### config.mk
export PLATFORM = asap7
export DESIGN_NAME = mips_fetch_unit_flat
export DESIGN_NICKNAME = d
export VERILOG_FILES = /design/src/rtl/mips_fetch_unit_pkg.sv /design/src/rtl/mips_fetch_unit_if.sv /design/src/rtl/mips_fetch_unit_mem_handshake_fsm.sv /design/src/rtl/mips_fetch_unit.sv /design/src/flat_wrapper.sv
export SDC_FILE = /design/constraint.sdc
export NUM_CORES = 1
export LEC_CHECK = 0
export ABC_AREA = 1
export ABC_CLOCK_PERIOD_IN_PS = 570
export BUFFER_PORTS_ARGS = -buffer_cell BUFx2_ASAP7_75t_R
export CELL_PAD_IN_SITES_DETAIL_PLACEMENT = 1
export CELL_PAD_IN_SITES_GLOBAL_PLACEMENT = 2
export CORE_ASPECT_RATIO = 1.25
export CORE_MARGIN = 0.75
export CORE_UTILIZATION = 31
export CORNER = TC
export CTS_CLUSTER_SIZE = 40
export DETAILED_ROUTE_END_ITERATION = 16
export PLACE_DENSITY_LB_ADDON = 0.1
export REMOVE_ABC_BUFFERS = 1
export SYNTH_ARGS = -nofsm -noshare
export SYNTH_HDL_FRONTEND = slang
export SYNTH_SLANG_ARGS = --single-unit
### constraint.sdc
# times in ps, capacitances in fF
create_clock -name clk -period 570 [get_ports clk]
set_input_delay 28.5 -clock clk [delete_from_list [all_inputs] [get_ports clk]]
set_output_delay 28.5 -clock clk [all_outputs]
set_load 1 [all_outputs]
### src/rtl/mips_fetch_unit_pkg.sv
// mips_fetch_unit_pkg: shared encodings and defaults for the multicycle MIPS fetch unit
package mips_fetch_unit_pkg;
  localparam int MFU_N = 32;
  localparam logic [31:0] MFU_RESET_PC = 32'h0;
  localparam int unsigned MFU_TIMEOUT = 255;
  typedef enum logic {IDLE, BUSY} hs_state_t;
  typedef enum logic [1:0] {ACC_FETCH, ACC_LOAD, ACC_STORE} acc_t;
  localparam logic [1:0] PCSRC_ALU    = 2'b00;
  localparam logic [1:0] PCSRC_ALUOUT = 2'b01;
  localparam logic [1:0] PCSRC_JUMP   = 2'b10;
  localparam logic [1:0] PCSRC_HOLD   = 2'b11;
  function automatic acc_t acc_sel(input logic store, input logic load);
    return store ? ACC_STORE : load ? ACC_LOAD : ACC_FETCH;
  endfunction
endpackage

### src/rtl/mips_fetch_unit_if.sv
// mips_fetch_unit_if: valid/ready bus between the fetch unit and the unified memory
interface mips_fetch_unit_if #(parameter int N = 32) ();
  logic         mem_req;
  logic         mem_we;
  logic [N-1:0] mem_addr;
  logic [N-1:0] mem_wdata;
  logic         mem_ready;
  logic [N-1:0] mem_rdata;
  modport master (output mem_req, mem_we, mem_addr, mem_wdata, input mem_ready, mem_rdata);
  modport slave (input mem_req, mem_we, mem_addr, mem_wdata, output mem_ready, mem_rdata);
endinterface

### src/rtl/mips_fetch_unit_mem_handshake_fsm.sv
// mem_handshake_fsm: IDLE/BUSY memory handshake with latched request, timeout counter and sticky error
module mem_handshake_fsm import mips_fetch_unit_pkg::*; #(
  parameter int N = MFU_N,
  parameter int unsigned TIMEOUT = MFU_TIMEOUT
) (
  input  logic              clk,
  input  logic              rst,
  input  logic              fetch_i,
  input  logic              load_i,
  input  logic              store_i,
  input  logic [N-1:0]      addr_i,
  input  logic [N-1:0]      wdata_i,
  mips_fetch_unit_if.master mem,
  output logic              start_o,
  output logic              done_o,
  output logic              stall_o,
  output logic              err_o,
  output acc_t              acc_o
);
  hs_state_t state_q, state_d;
  acc_t acc_q;
  logic [7:0] cnt_q, cnt_inc;
  logic req_q, we_q, err_q, busy, tout;
  logic [N-1:0] addr_q, wdata_q;
  always_comb begin
    busy = state_q == BUSY;
    start_o = !busy && (fetch_i || load_i || store_i);
    done_o = busy && mem.mem_ready;
    cnt_inc = cnt_q + 8'd1;
    tout = busy && !mem.mem_ready && cnt_inc == 8'(TIMEOUT);
    state_d = start_o ? BUSY : (done_o || tout) ? IDLE : state_q;
    stall_o = start_o || busy;
  end
  always_ff @(posedge clk or posedge rst)
    if (rst) begin
      state_q <= IDLE;
      req_q <= 1'b0;
      we_q <= 1'b0;
      err_q <= 1'b0;
      cnt_q <= '0;
      acc_q <= ACC_FETCH;
      addr_q <= '0;
      wdata_q <= '0;
    end else begin
      state_q <= state_d;
      req_q <= state_d == BUSY;
      cnt_q <= start_o ? 8'd0 : busy ? cnt_inc : cnt_q;
      err_q <= err_q || tout;
      if (start_o) begin
        acc_q <= acc_sel(store_i, load_i);
        we_q <= store_i;
        addr_q <= addr_i;
        wdata_q <= wdata_i;
      end
    end
  assign mem.mem_req = req_q;
  assign mem.mem_we = we_q;
  assign mem.mem_addr = addr_q;
  assign mem.mem_wdata = wdata_q;
  assign err_o = err_q;
  assign acc_o = acc_q;
endmodule

### src/rtl/mips_fetch_unit.sv
// mips_fetch_unit: PC/IR/MDR registers, next-PC select and IR field decode for the multicycle MIPS core.
// Define INSTR_COUNT_EN to add the instr_count output counting completed fetches.
module mips_fetch_unit import mips_fetch_unit_pkg::*; #(
  parameter int N = MFU_N,
  parameter logic [N-1:0] RESET_PC = N'(MFU_RESET_PC),
  parameter int unsigned TIMEOUT = MFU_TIMEOUT
) (
  input  logic              clk,
  input  logic              rst,
  input  logic              IRWrite,
  input  logic              IorD,
  input  logic              MemWrite,
  input  logic              MemRead,
  input  logic              PCWrite,
  input  logic              PCWriteCond,
  input  logic [1:0]        PCSource,
  input  logic [N-1:0]      alu_result,
  input  logic [N-1:0]      alu_out,
  input  logic              alu_zero,
  input  logic [N-1:0]      reg_b,
  mips_fetch_unit_if.master mem,
  output logic              stall,
  output logic              mem_err,
  output logic [N-1:0]      pc,
  output logic [N-1:0]      ir,
  output logic [N-1:0]      mdr,
  output logic [5:0]        Op_code,
  output logic [5:0]        Funct,
  output logic [4:0]        rs,
  output logic [4:0]        rt,
  output logic [4:0]        rd,
  output logic [4:0]        shamt,
  output logic [N-1:0]      imm_sext
`ifdef INSTR_COUNT_EN
  ,
  output logic [31:0]       instr_count
`endif
);
  logic [N-1:0] pc_q, pc_d, ir_q, ir_d, mdr_q, mdr_d, pend_pc_q, next_pc, jump;
  logic pend_en_q, en, start, done;
  acc_t acc;
  mem_handshake_fsm #(.N(N), .TIMEOUT(TIMEOUT)) u_hs (
    .clk(clk),
    .rst(rst),
    .fetch_i(IRWrite),
    .load_i(MemRead),
    .store_i(MemWrite),
    .addr_i((IorD || MemRead || MemWrite) ? alu_out : pc_q),
    .wdata_i(reg_b),
    .mem(mem),
    .start_o(start),
    .done_o(done),
    .stall_o(stall),
    .err_o(mem_err),
    .acc_o(acc)
  );
  // a PC update requested alongside an access waits for that access to complete
  always_comb begin
    jump = {pc_q[N-1:28], ir_q[25:0], 2'b00};
    en = (PCWrite || (PCWriteCond && alu_zero)) && PCSource != PCSRC_HOLD;
    next_pc = PCSource == PCSRC_ALU ? alu_result :
              PCSource == PCSRC_ALUOUT ? alu_out :
              PCSource == PCSRC_JUMP ? jump : pc_q;
    pc_d = (done && pend_en_q) ? pend_pc_q : (!stall && en) ? next_pc : pc_q;
    ir_d = (done && acc == ACC_FETCH) ? mem.mem_rdata : ir_q;
    mdr_d = (done && acc == ACC_LOAD) ? mem.mem_rdata : mdr_q;
  end
  always_ff @(posedge clk or posedge rst)
    if (rst) begin
      pc_q <= RESET_PC;
      ir_q <= '0;
      mdr_q <= '0;
      pend_pc_q <= '0;
      pend_en_q <= 1'b0;
    end else begin
      pc_q <= pc_d;
      ir_q <= ir_d;
      mdr_q <= mdr_d;
      if (start) begin
        pend_pc_q <= next_pc;
        pend_en_q <= en;
      end
    end
`ifdef INSTR_COUNT_EN
  logic [31:0] icnt_q;
  always_ff @(posedge clk or posedge rst)
    if (rst) icnt_q <= '0;
    else icnt_q <= icnt_q + 32'(done && acc == ACC_FETCH);
  assign instr_count = icnt_q;
`endif
  assign pc = pc_q;
  assign ir = ir_q;
  assign mdr = mdr_q;
  assign Op_code = ir_q[31:26];
  assign rs = ir_q[25:21];
  assign rt = ir_q[20:16];
  assign rd = ir_q[15:11];
  assign shamt = ir_q[10:6];
  assign Funct = ir_q[5:0];
  assign imm_sext = {{(N-16){ir_q[15]}}, ir_q[15:0]};
endmodule
### src/flat_wrapper.sv
// flat-port wrapper written by rule: the top's interface ports become plain ports
module mips_fetch_unit_flat import mips_fetch_unit_pkg::*;
#(
  parameter int N = MFU_N,
  parameter logic [N-1:0] RESET_PC = N'(MFU_RESET_PC),
  parameter int unsigned TIMEOUT = MFU_TIMEOUT
)
  (clk, rst, IRWrite, IorD, MemWrite, MemRead, PCWrite, PCWriteCond, PCSource, alu_result, alu_out, alu_zero, reg_b, stall, mem_err, pc, ir, mdr, Op_code, Funct, rs, rt, rd, shamt, imm_sext, mem_mem_req, mem_mem_we, mem_mem_addr, mem_mem_wdata, mem_mem_ready, mem_mem_rdata);
  mips_fetch_unit_if #(.N(N)) mem_i ();
  input  logic clk;
  input  logic rst;
  input  logic IRWrite;
  input  logic IorD;
  input  logic MemWrite;
  input  logic MemRead;
  input  logic PCWrite;
  input  logic PCWriteCond;
  input  logic [1:0] PCSource;
  input  logic [N-1:0] alu_result;
  input  logic [N-1:0] alu_out;
  input  logic alu_zero;
  input  logic [N-1:0] reg_b;
  output logic stall;
  output logic mem_err;
  output logic [N-1:0] pc;
  output logic [N-1:0] ir;
  output logic [N-1:0] mdr;
  output logic [5:0] Op_code;
  output logic [5:0] Funct;
  output logic [4:0] rs;
  output logic [4:0] rt;
  output logic [4:0] rd;
  output logic [4:0] shamt;
  output logic [N-1:0] imm_sext;
  output wire logic [$bits(mem_i.mem_req)-1:0] mem_mem_req;
  output wire logic [$bits(mem_i.mem_we)-1:0] mem_mem_we;
  output wire logic [$bits(mem_i.mem_addr)-1:0] mem_mem_addr;
  output wire logic [$bits(mem_i.mem_wdata)-1:0] mem_mem_wdata;
  input wire logic [$bits(mem_i.mem_ready)-1:0] mem_mem_ready;
  input wire logic [$bits(mem_i.mem_rdata)-1:0] mem_mem_rdata;
  assign mem_mem_req = mem_i.mem_req;
  assign mem_mem_we = mem_i.mem_we;
  assign mem_mem_addr = mem_i.mem_addr;
  assign mem_mem_wdata = mem_i.mem_wdata;
  assign mem_i.mem_ready = mem_mem_ready;
  assign mem_i.mem_rdata = mem_mem_rdata;
  mips_fetch_unit #(.N(N), .RESET_PC(RESET_PC), .TIMEOUT(TIMEOUT)) u_core (.clk(clk), .rst(rst), .IRWrite(IRWrite), .IorD(IorD), .MemWrite(MemWrite), .MemRead(MemRead), .PCWrite(PCWrite), .PCWriteCond(PCWriteCond), .PCSource(PCSource), .alu_result(alu_result), .alu_out(alu_out), .alu_zero(alu_zero), .reg_b(reg_b), .mem(mem_i), .stall(stall), .mem_err(mem_err), .pc(pc), .ir(ir), .mdr(mdr), .Op_code(Op_code), .Funct(Funct), .rs(rs), .rt(rt), .rd(rd), .shamt(shamt), .imm_sext(imm_sext));
endmodule
==> impl_metrics.csv, run 1 <==
group,metric,value,unit
run_status,outcome,"finished clean",
floorplan,die_y,27.6,um
hold_path,holdPathEnd,"u_core.u_hs.mem.mem_addr[26]",
timing,hold_viol,0,
setup_path,critical_path_class,"reg -> reg",
clock_network,clockRootBuffer,"BUFx8",
clock_network,path_clk_slew,17,ps
setup_path,arrival,477,ps
clock_network,htreeDepth,1,
synthesis,ys_types,31,
place,dp.cells,1932,
final_layout,drive_above_1_share,33.2,%
synthesis,syn_inst,1288,
power,power_leakage,148,nW
setup_path,required,631,ps
setup_path,critPathLaunchType,"flip-flop",
floorplan,io_pins,368,
floorplan,core_area,540,sq um
place,port_buffers,367,
synthesis,syn_area_per_cell,0.131,sq um
hold_path,hp-start,"IorD",
setup_path,critPathTopFamily,"buffers and inverters",
route,drt_iter0_drc,210,
final_layout,nets,2130,
route,routedWlPerCell,2.33,um
floorplan,chipWidth,22.4,um
final_layout,final-instance-count-excl-fill,2189,
global_route,grt_pass1_wl,7800,um
setup_path,reg2reg_slack,154,ps
global_route,grtUsageTotal,9.90,%
place,place_congestion,0.540,
setup_path,critPathMostFrequentCell,"OAI21x1",
final_layout,insertedDiodeCount,0,
clock_network,clock-sinks,205,
timing,slew_headroom,31.5,%
route,finalWirelength,5090,um
clock_network,insertion_delay,83,ps
synthesis,ys_top_cells_by_area,"DFFASRHQNx1 46%, AO21x1 8.5%, NAND2x1 7.6%",
synthesis,ys_seq_area_share,46.0,%
final_layout,areaGrowthSynthToFinish,32.5,%
synthesis,yosysTopAreaCell,"DFFASRHQNx1",
power,ir_worst_vdd,3.40,mV
timing,fmax,2400,MHz
clock_network,numCtsBuffers,14,
timing,setup_viol,0,
hold_path,hold_path_depth,5,
global_route,grt_max_degree,108,
timing,min_period,416,ps
global_route,grt_pass1_vias,13910,
place,post-dp-hpwl,3460,um
route,vias,13725,
floorplan,dieArea,617,sq um
synthesis,synth_warnings,1,
synthesis,netlist_area,169,sq um
final_layout,layout_commonest_cell,"BUFx2",
setup_path,ff2ff_path_depth,6,
place,place_area,201,sq um
route,drcViolationCount,0,
floorplan,core.rowCount,96,
clock_network,post_cts_resized,0,
setup_path,crit_path_top_delay_cell,"INVx2",
route,ant_nets,0,
setup_path,crit_fanout,31,
timing,fin_skew,7.29,ps
setup_path,rr_endpoint,"u_core.pc[28]",
flow_run,drv_cap,0,
timing,finalCritPeriodShare,73.1,%
setup_path,cp_cell_sequence,"INVx3 -> AND3x1 -> INVx2 -> OAI21x1 -> OAI21x1 -> NAND2x1",
route,drt-vias-per-instance,6.27,
global_route,grt_overflow,0,
timing,rsz0062_at_grt,"no",
setup_path,reg2reg_from,"u_core.u_hs.mem.mem_req",
final_layout,final_cell_mix,"603 x BUFx2, 205 x DFFASRHQNx1, 205 x TIEHIx1",
clock_network,cts_tree,"done",
timing,tightest_slew,219,ps
synthesis,synth_top_area_share,46.0,%
timing,drv_slew,0,
route,firstDrtPassIters,3,
hold_path,hold_class,"in -> reg",
setup_path,cpPeakStageDelay,111,ps
final_layout,fillers,3670,
setup_path,critPathCaptureType,"flip-flop",
setup_path,cp_num_buf_inv,2,
clock_network,clk_path_buf_depth,3,
synthesis,synth_seq_cells,205,
floorplan,start_util,31.3,%
final_layout,design_area,224,sq um
power,power.density,9960,nW/um^2
==> logic make-up (layout without fill, tap and decap cells) <==
group / count (synthesis) / count (layout) / share of synthesized area, %
buf+inv: 346 / 851 / 11.9
simple gates: 406 / 406 / 21.9
other cells: 1 / 205 / 0.0259
compound gates: 327 / 327 / 19.9
flops: 205 / 205 / 46.0
xor+xnor: 3 / 3 / 0.285
==> cells in the mapped netlist <==
cell and n:
TIEHIx1 1, OR2x2 1, NOR3x1 1, NAND2x2 2, NOR2x1 132, BUFx6f 5
INVx3 2, AOI22x1 3, XOR2x2 2, OA21x2 1, OAI22x1 2, INVx1 203
OR3x1 2, OR4x1 1, NAND3x1 13, INVx2 3, BUFx4f 1, OAI21x1 88
NAND2x1 146, AND2x2 4, NOR2x2 2, BUFx2 108, AOI211x1 2, NAND3x2 1
BUFx5 1, AOI21x1 66, XNOR2x2 1, AND3x1 101, AO21x1 165, BUFx3 23
DFFASRHQNx1 205
==> flip-flops by register name, summed over array words and instances (netlist names) <==
register	flops
u_core.u_hs.mem.mem_req	1
u_core.u_hs.acc_o	1
u_core.ir	32
u_core.pend_pc_q	32
u_core.pend_en_q	1
u_core.u_hs.mem.mem_addr	32
u_core.u_hs.err_o	1
u_core.u_hs.cnt_q	8
u_core.pc	32
u_core.u_hs.mem.mem_we	1
u_core.mdr	32
u_core.u_hs.mem.mem_wdata	32
==> area by class of cell <==
| type | count | area, sq um | area share (%) |
|---|---|---|---|
| clock buffer | 22 | 5.48 | 2.45 |
| clock inverter | 1 | 0.0875 | 0.0391 |
| inverter | 208 | 9.24 | 4.13 |
| multi-input combinational | 736 | 71.0 | 31.7 |
| sequential | 205 | 77.7 | 34.7 |
| tap | 192 | 5.60 | 2.50 |
| tie | 205 | 8.97 | 4.01 |
| timing repair buffer | 620 | 45.7 | 20.4 |
==> worst reg2reg max path, stage by stage (launching register included) <==
cell and delay (ps):
DFFASRHQNx1 69, INVx3 20, AND3x1 77, INVx2 112
OAI21x1 75, OAI21x1 28, NAND2x1 15
==> what timing repair did <==
action	CTS	global route
setup buffers	0	0
hold buffers	233	1
endpoints found under the hold margin	217	1
==> power by group <==
group	total, mW	switching (mW)	internal (mW)
sequential	0.793	0.102	0.691
combinational	1.08	0.600	0.476
clock	0.359	0.159	0.200
total	2.23	0.861	1.37
==> layer usage <==
layer  up-vias  routed length, um  global-route usage, %
M1        5174                  -                      -
M2        7759               1980                   21.6
M3         630               2570                   21.5
M4         162                388                   2.95
M5           0                155                   1.87
M6           0                  0                      0
M7           -                  0                      0
==> stage by stage <==
stage | utilization (%) | hold WS [ps] | setup WS, ps | setup TNS [ps] | total power [mW]
final | 41.4 | 3.35 | 154 | 0 | 2.23
after global routing | 41.4 | 0.122 | 133 | 0 | 2.33
after CTS | 41.4 | 0.0330 | 148 | 0 | 2.25
after detailed placement | 37.2 | 44.4 | 149 | 0 | 1.86
after global placement | 37.2 | 44.6 | 151 | 0 | 1.86
after floorplan | - | 36.2 | -83.5 | -9805 | 1.47
==> how the worst max path moves through the flow <==
stage / cells after the start / to / start
5_1_grt: 6 / u_core.pc[31] / u_core.u_hs.mem.mem_req
6_report: 6 / u_core.pc[28] / u_core.u_hs.mem.mem_req
3_5_place_dp: 6 / u_core.pc[28] / u_core.u_hs.mem.mem_req
2_1_floorplan: 4 / u_core.pend_pc_q[10] / u_core.u_hs.mem.mem_req
3_3_place_gp: 6 / u_core.pc[29] / u_core.u_hs.mem.mem_req
4_1_cts: 6 / u_core.pc[28] / u_core.u_hs.mem.mem_req
Power figures use the tool's default switching activity.
==> run 2, diff against run 1 <==
ABC_CLOCK_PERIOD_IN_PS = 420   (was 570)
CORE_UTILIZATION = 34   (was 31)
clock period = 420 ps   (was 570 ps; I/O delays follow)
==> run 2 against run 1 <==
Total power grew 35%. Maximum frequency grew 22%. Global-route usage grew 0.91 points. Routed wire length grew 1.2%. Clock power grew 25%. Largest power group unchanged. Highest routed layer unchanged.
==> impl_metrics.csv, run 2 (same netlist as run 1, synthesis figures left out) <==
group,metric,value,unit
final_layout,layout_commonest_cell,"BUFx2",
timing,fin_skew,6.42,ps
floorplan,start_util,34.1,%
clock_network,cts_tree,"done",
place,place_congestion,0.544,
run_status,outcome,"finished clean",
route,routedWlPerCell,2.28,um
floorplan,dieArea,566,sq um
setup_path,critical_path_class,"reg -> reg",
clock_network,numCtsBuffers,14,
route,drcViolationCount,0,
clock_network,clockRootBuffer,"BUFx8",
floorplan,chipWidth,21.4,um
global_route,grt_overflow,0,
timing,fmax,2920,MHz
setup_path,critPathLaunchType,"flip-flop",
route,finalWirelength,5150,um
route,firstDrtPassIters,4,
floorplan,core.rowCount,92,
global_route,grt_max_degree,108,
clock_network,clk_path_buf_depth,3,
final_layout,fillers,3530,
final_layout,nets,2206,
timing,tightest_slew,221,ps
flow_run,drv_cap,0,
route,highest_layer,"M5",
place,post-dp-hpwl,3430,um
power,power_leakage,154,nW
final_layout,final_core_util,46.2,%
setup_path,crit_fanout,107,
route,vias,14347,
global_route,grtUsageTotal,10.8,%
route,drt_iter0_drc,241,
timing,finalCritPeriodShare,81.5,%
floorplan,core_area,495,sq um
place,port_buffers,367,
final_layout,final_cell_mix,"673 x BUFx2, 205 x DFFASRHQNx1, 205 x TIEHIx1",
route,m3_length,2630,um
timing,drv_slew,0,
global_route,grt_pass1_wl,7740,um
floorplan,io_pins,368,
power,ir_worst_vdd,4.64,mV
floorplan,die_y,26.4,um
route,m4_length,440,um
route,ant_nets,0,
timing,setup_viol,0,
clock_network,insertion_delay,85,ps
timing,rsz0062_at_grt,"no",
clock_network,postCtsSetupBuffers,0,
setup_path,required,492,ps
clock_network,clock-sinks,205,
clock_network,path_clk_slew,16,ps
timing,hold_viol,0,
setup_path,critPathCaptureType,"flip-flop",
power,power.total,3.01,mW
hold_path,hold_class,"in -> reg",
timing,min_period,342,ps
final_layout,insertedDiodeCount,0,
power,power.density,13200,nW/um^2
global_route,grt_pass1_vias,13988,
route,m2_length,1910,um
clock_network,htreeDepth,1,
setup_path,arrival,415,ps
final_layout,drive_above_1_share,35.6,%
final_layout,areaGrowthSynthToFinish,35.6,%
timing,slew_headroom,31.0,%
route,drt-vias-per-instance,6.36,
## run 2: changes by cell type in the layout (fill, tap and decap cells not counted), sizes merged
cell  change
INV       +1
BUF      +74
## run 2: repair_timing
item                      4_1_cts  5_1_grt
hold buffers                  299        2
gates resized for setup         0        0
hold endpoints to repair      257        2
## run 2: cell type report
| class | count | area [sq um] | share of cell area [%] |
|---|---|---|---|
| clock buffer | 20 | 4.74 | 2.07 |
| clock inverter | 2 | 0.160 | 0.0701 |
| inverter | 208 | 9.24 | 4.04 |
| multi-input combinational | 736 | 71.0 | 31.0 |
| sequential | 205 | 77.7 | 33.9 |
| tap | 184 | 5.37 | 2.34 |
| tie | 205 | 8.97 | 3.92 |
| timing repair buffer | 696 | 51.7 | 22.6 |
## run 2: path summary, 6_finish.rpt
path / from / end / slack (ps) / cells past startpoint
max in group asynchronous: rst / u_core.u_hs.mem.mem_addr[0] / 274 / 6
setup reg to reg: u_core.u_hs.mem.mem_req / u_core.pend_pc_q[31] / 78 / 6
setup / recovery: u_core.u_hs.mem.mem_req / u_core.pend_pc_q[31] / 78 / 6
min in group asynchronous: rst / u_core.u_hs.cnt_q[0] / 19 / 5
hold / removal: alu_result[0] / u_core.pc[0] / 2 / 6
hold reg to reg: u_core.pend_pc_q[31] / u_core.pend_pc_q[31] / 58 / 1
## run 2: critical path, stage by stage (launching register included)
cell	delay (ps)
DFFASRHQNx1	72
BUFx6f	46
NAND2x2	30
BUFx6f	73
AO21x1	38
BUFx2	20
OAI21x1	10
## run 2: where the power goes
part	total (mW)	switching (mW)	internal, mW
Clock	0.449	0.215	0.234
Sequential	1.07	0.134	0.939
Combinational	1.49	0.831	0.663
Total	3.01	1.18	1.84
## run 2: layer usage
metal | track usage, % | vias up
M7 | 0 | -
M1 | - | 5325
M5 | 2.34 | 0
M3 | 23.9 | 780
M4 | 3.10 | 211
M2 | 23.1 | 8031
M6 | 0 | 0
## run 2: stage by stage
| step | setup TNS (ps) | hold slack (ps) | std cells | area, sq um | setup WS, ps |
|---|---|---|---|---|---|
| 3_5_place_dp | 0 | 50.0 | 1933 | 202 | 104 |
| 5_1_grt | 0 | 0.351 | 2256 | 229 | 73.1 |
| 4_1_cts | 0 | 0.0913 | 2254 | 229 | 86.4 |
| 3_3_place_gp | 0 | 49.4 | 1933 | 202 | 106 |
| 6_report | 0 | 2.23 | 2256 | 229 | 77.8 |
| 2_1_floorplan | -61740 | 28.7 | 1354 | 167 | -233 |
==> run 3, diff against run 2 <==
ABC_CLOCK_PERIOD_IN_PS = 290   (was 420)
CORE_UTILIZATION = 31   (was 34)
clock period = 290 ps   (was 420 ps; I/O delays follow)
==> run 3 against run 2 <==
Via count grew 1.5%. Utilization shrank 1.8 points. Sequential share of layout area shrank 1.6 points. Critical path depth shrank 1. Largest power group unchanged. Critical endpoint is now u_core.u_hs.mem.mem_addr[12].
==> impl_metrics.csv, run 3 (same netlist as run 1, synthesis figures left out) <==
group,metric,value,unit
floorplan,dieArea,617,sq um
setup_path,cpPeakStageDelay,72,ps
clock_network,path_clk_slew,16,ps
final_layout,multi_input_comb_area,71.2,sq um
clock_network,cts_tree,"done",
setup_path,cp_cell_sequence,"BUFx10 -> NAND2x2 -> BUFx6f -> NAND2x1 -> OAI21x1",
final_layout,area.sequential,77.7,sq um
run_status,outcome,"finished clean",
setup_path,rr_endpoint,"u_core.u_hs.mem.mem_addr[12]",
place,port_buffers,367,
clock_network,clk_path_buf_depth,3,
timing,rsz0062_at_grt,"yes",
route,drt_iter0_drc,234,
setup_path,reg2reg_from,"u_core.u_hs.mem.mem_req",
setup_path,crit_path_start,"u_core.u_hs.mem.mem_req",
final_layout,layout_commonest_cell,"BUFx2",
timing,min_period,278,ps
setup_path,crit_fanout,50,
final_layout,final_core_util,44.4,%
clock_network,numCtsBuffers,14,
route,finalWirelength,5320,um
timing,slew_headroom,60.7,%
clock_network,clock-sinks,205,
power,ir_worst_vdd,5.51,mV
final_layout,insertedDiodeCount,0,
route,drt-vias-per-instance,6.11,
global_route,grt_pass1_wl,8130,um
setup_path,required,350,ps
route,ant_nets,0,
place,place_congestion,0.539,
final_layout,areaGrowthSynthToFinish,42.1,%
final_layout,final_cell_mix,"767 x BUFx2, 205 x DFFASRHQNx1, 205 x TIEHIx1",
clock_network,htreeDepth,1,
route,routedWlPerCell,2.23,um
timing,fin_skew,6.38,ps
setup_path,critPathLaunchType,"flip-flop",
route,firstDrtPassIters,4,
global_route,grt_max_degree,64,
final_layout,drive_above_1_share,39.2,%
timing,setup_viol,0,
setup_path,ff2ff_path_depth,5,
setup_path,crit_end,"u_core.u_hs.mem.mem_addr[12]",
floorplan,io_pins,368,
setup_path,arrival,338,ps
place,post-dp-hpwl,3680,um
clock_network,insertion_delay,83,ps
timing,drv_slew,0,
hold_path,hold_class,"in -> reg",
setup_path,reg2reg_slack,12,ps
power,power.total,4.48,mW
power,power_leakage,169,nW
setup_path,critPathCaptureType,"flip-flop",
global_route,grt_overflow,0,
route,vias,14565,
power,power.density,18700,nW/um^2
route,drcViolationCount,0,
floorplan,chipWidth,22.4,um
global_route,grtUsageTotal,10.3,%
timing,tightest_slew,126,ps
timing,finalCritPeriodShare,95.9,%
floorplan,die_y,27.6,um
floorplan,core_area,540,sq um
timing,fmax,3600,MHz
flow_run,drv_cap,0,
global_route,grt_pass1_vias,14712,
final_layout,fillers,3809,
final_layout,nets,2322,
clock_network,clockRootBuffer,"BUFx8",
floorplan,start_util,31.3,%
floorplan,core.rowCount,96,
setup_path,crit_path_top_delay_cell,"DFFASRHQNx1",
setup_path,critical_path_class,"reg -> reg",
timing,hold_viol,0,
run 3: worst min-delay path by stage:
stage / start / endpoint / slack (ps) / cells after the start
6_report: PCWrite / u_core.pend_en_q / 5 / 6
5_1_grt: mem_mem_rdata[12] / u_core.ir[12] / 0.8 / 5
4_1_cts: mem_mem_rdata[12] / u_core.ir[12] / 0.2 / 5
3_5_place_dp: rst / u_core.u_hs.mem.mem_wdata[31] / 37 / 2
3_3_place_gp: rst / u_core.u_hs.mem.mem_wdata[31] / 37 / 2
2_1_floorplan: alu_out[0] / u_core.u_hs.mem.mem_addr[0] / 22 / 2
run 3: metal layers:
layer  wire length [um]  global-route usage, %  part of all wire, %  vias to the layer above
M1                    -                      -                    -                     5559
M2                 2050                   22.3                   39                     8164
M3                 2720                   22.8                   51                      675
M4                  417                   3.03                  7.8                      165
M5                  134                   1.71                  2.5                        2
M6                    0                      0                    0                        0
M7                    0                      0                    0                        -
run 3: cell type report:
cell class                      instances  share of cell area [%]
Multi-Input combinational cell        736                    29.7
Clock inverter                          1                  0.0304
Tap cell                              192                    2.33
Inverter                              208                    3.85
Sequential cell                       205                    32.4
Timing Repair Buffer                  812                    25.8
Clock buffer                           23                    2.19
Tie cell                              205                    3.74
run 3: through the flow:
step	instance area (sq um)	setup slack (ps)	instances	TNS [ps]	hold WS (ps)
after floorplan	167	-363	1354	-112996	22.2
after global placement	205	6.39	1959	0	37.3
after detailed placement	205	5.50	1959	0	37.1
after CTS	239	2.64	2379	0	0.240
after global routing	240	-1.10	2382	-1.10	0.766
final	240	12.0	2382	0	4.56
run 3: timing repair:
item	CTS	global route
setup buffers	0	3
resized for setup	3	7
hold buffers	396	0
endpoints found under the setup margin	8	42
pin swaps	0	1
hold endpoints to repair	223	0
run 3: where the power goes:
| part | internal, mW | switching (mW) |
|---|---|---|
| clock network | 0.372 | 0.311 |
| logic | 1.02 | 1.22 |
| registers | 1.36 | 0.192 |
run 3: worst max-delay path, delay by kind of cell, from the launching register on:
kind	cells	cell delay, ps
AO/OA/AOI/OAI	1	12
AND/OR/NAND/NOR	2	56
flip-flops	1	72
buffers and inverters	2	81
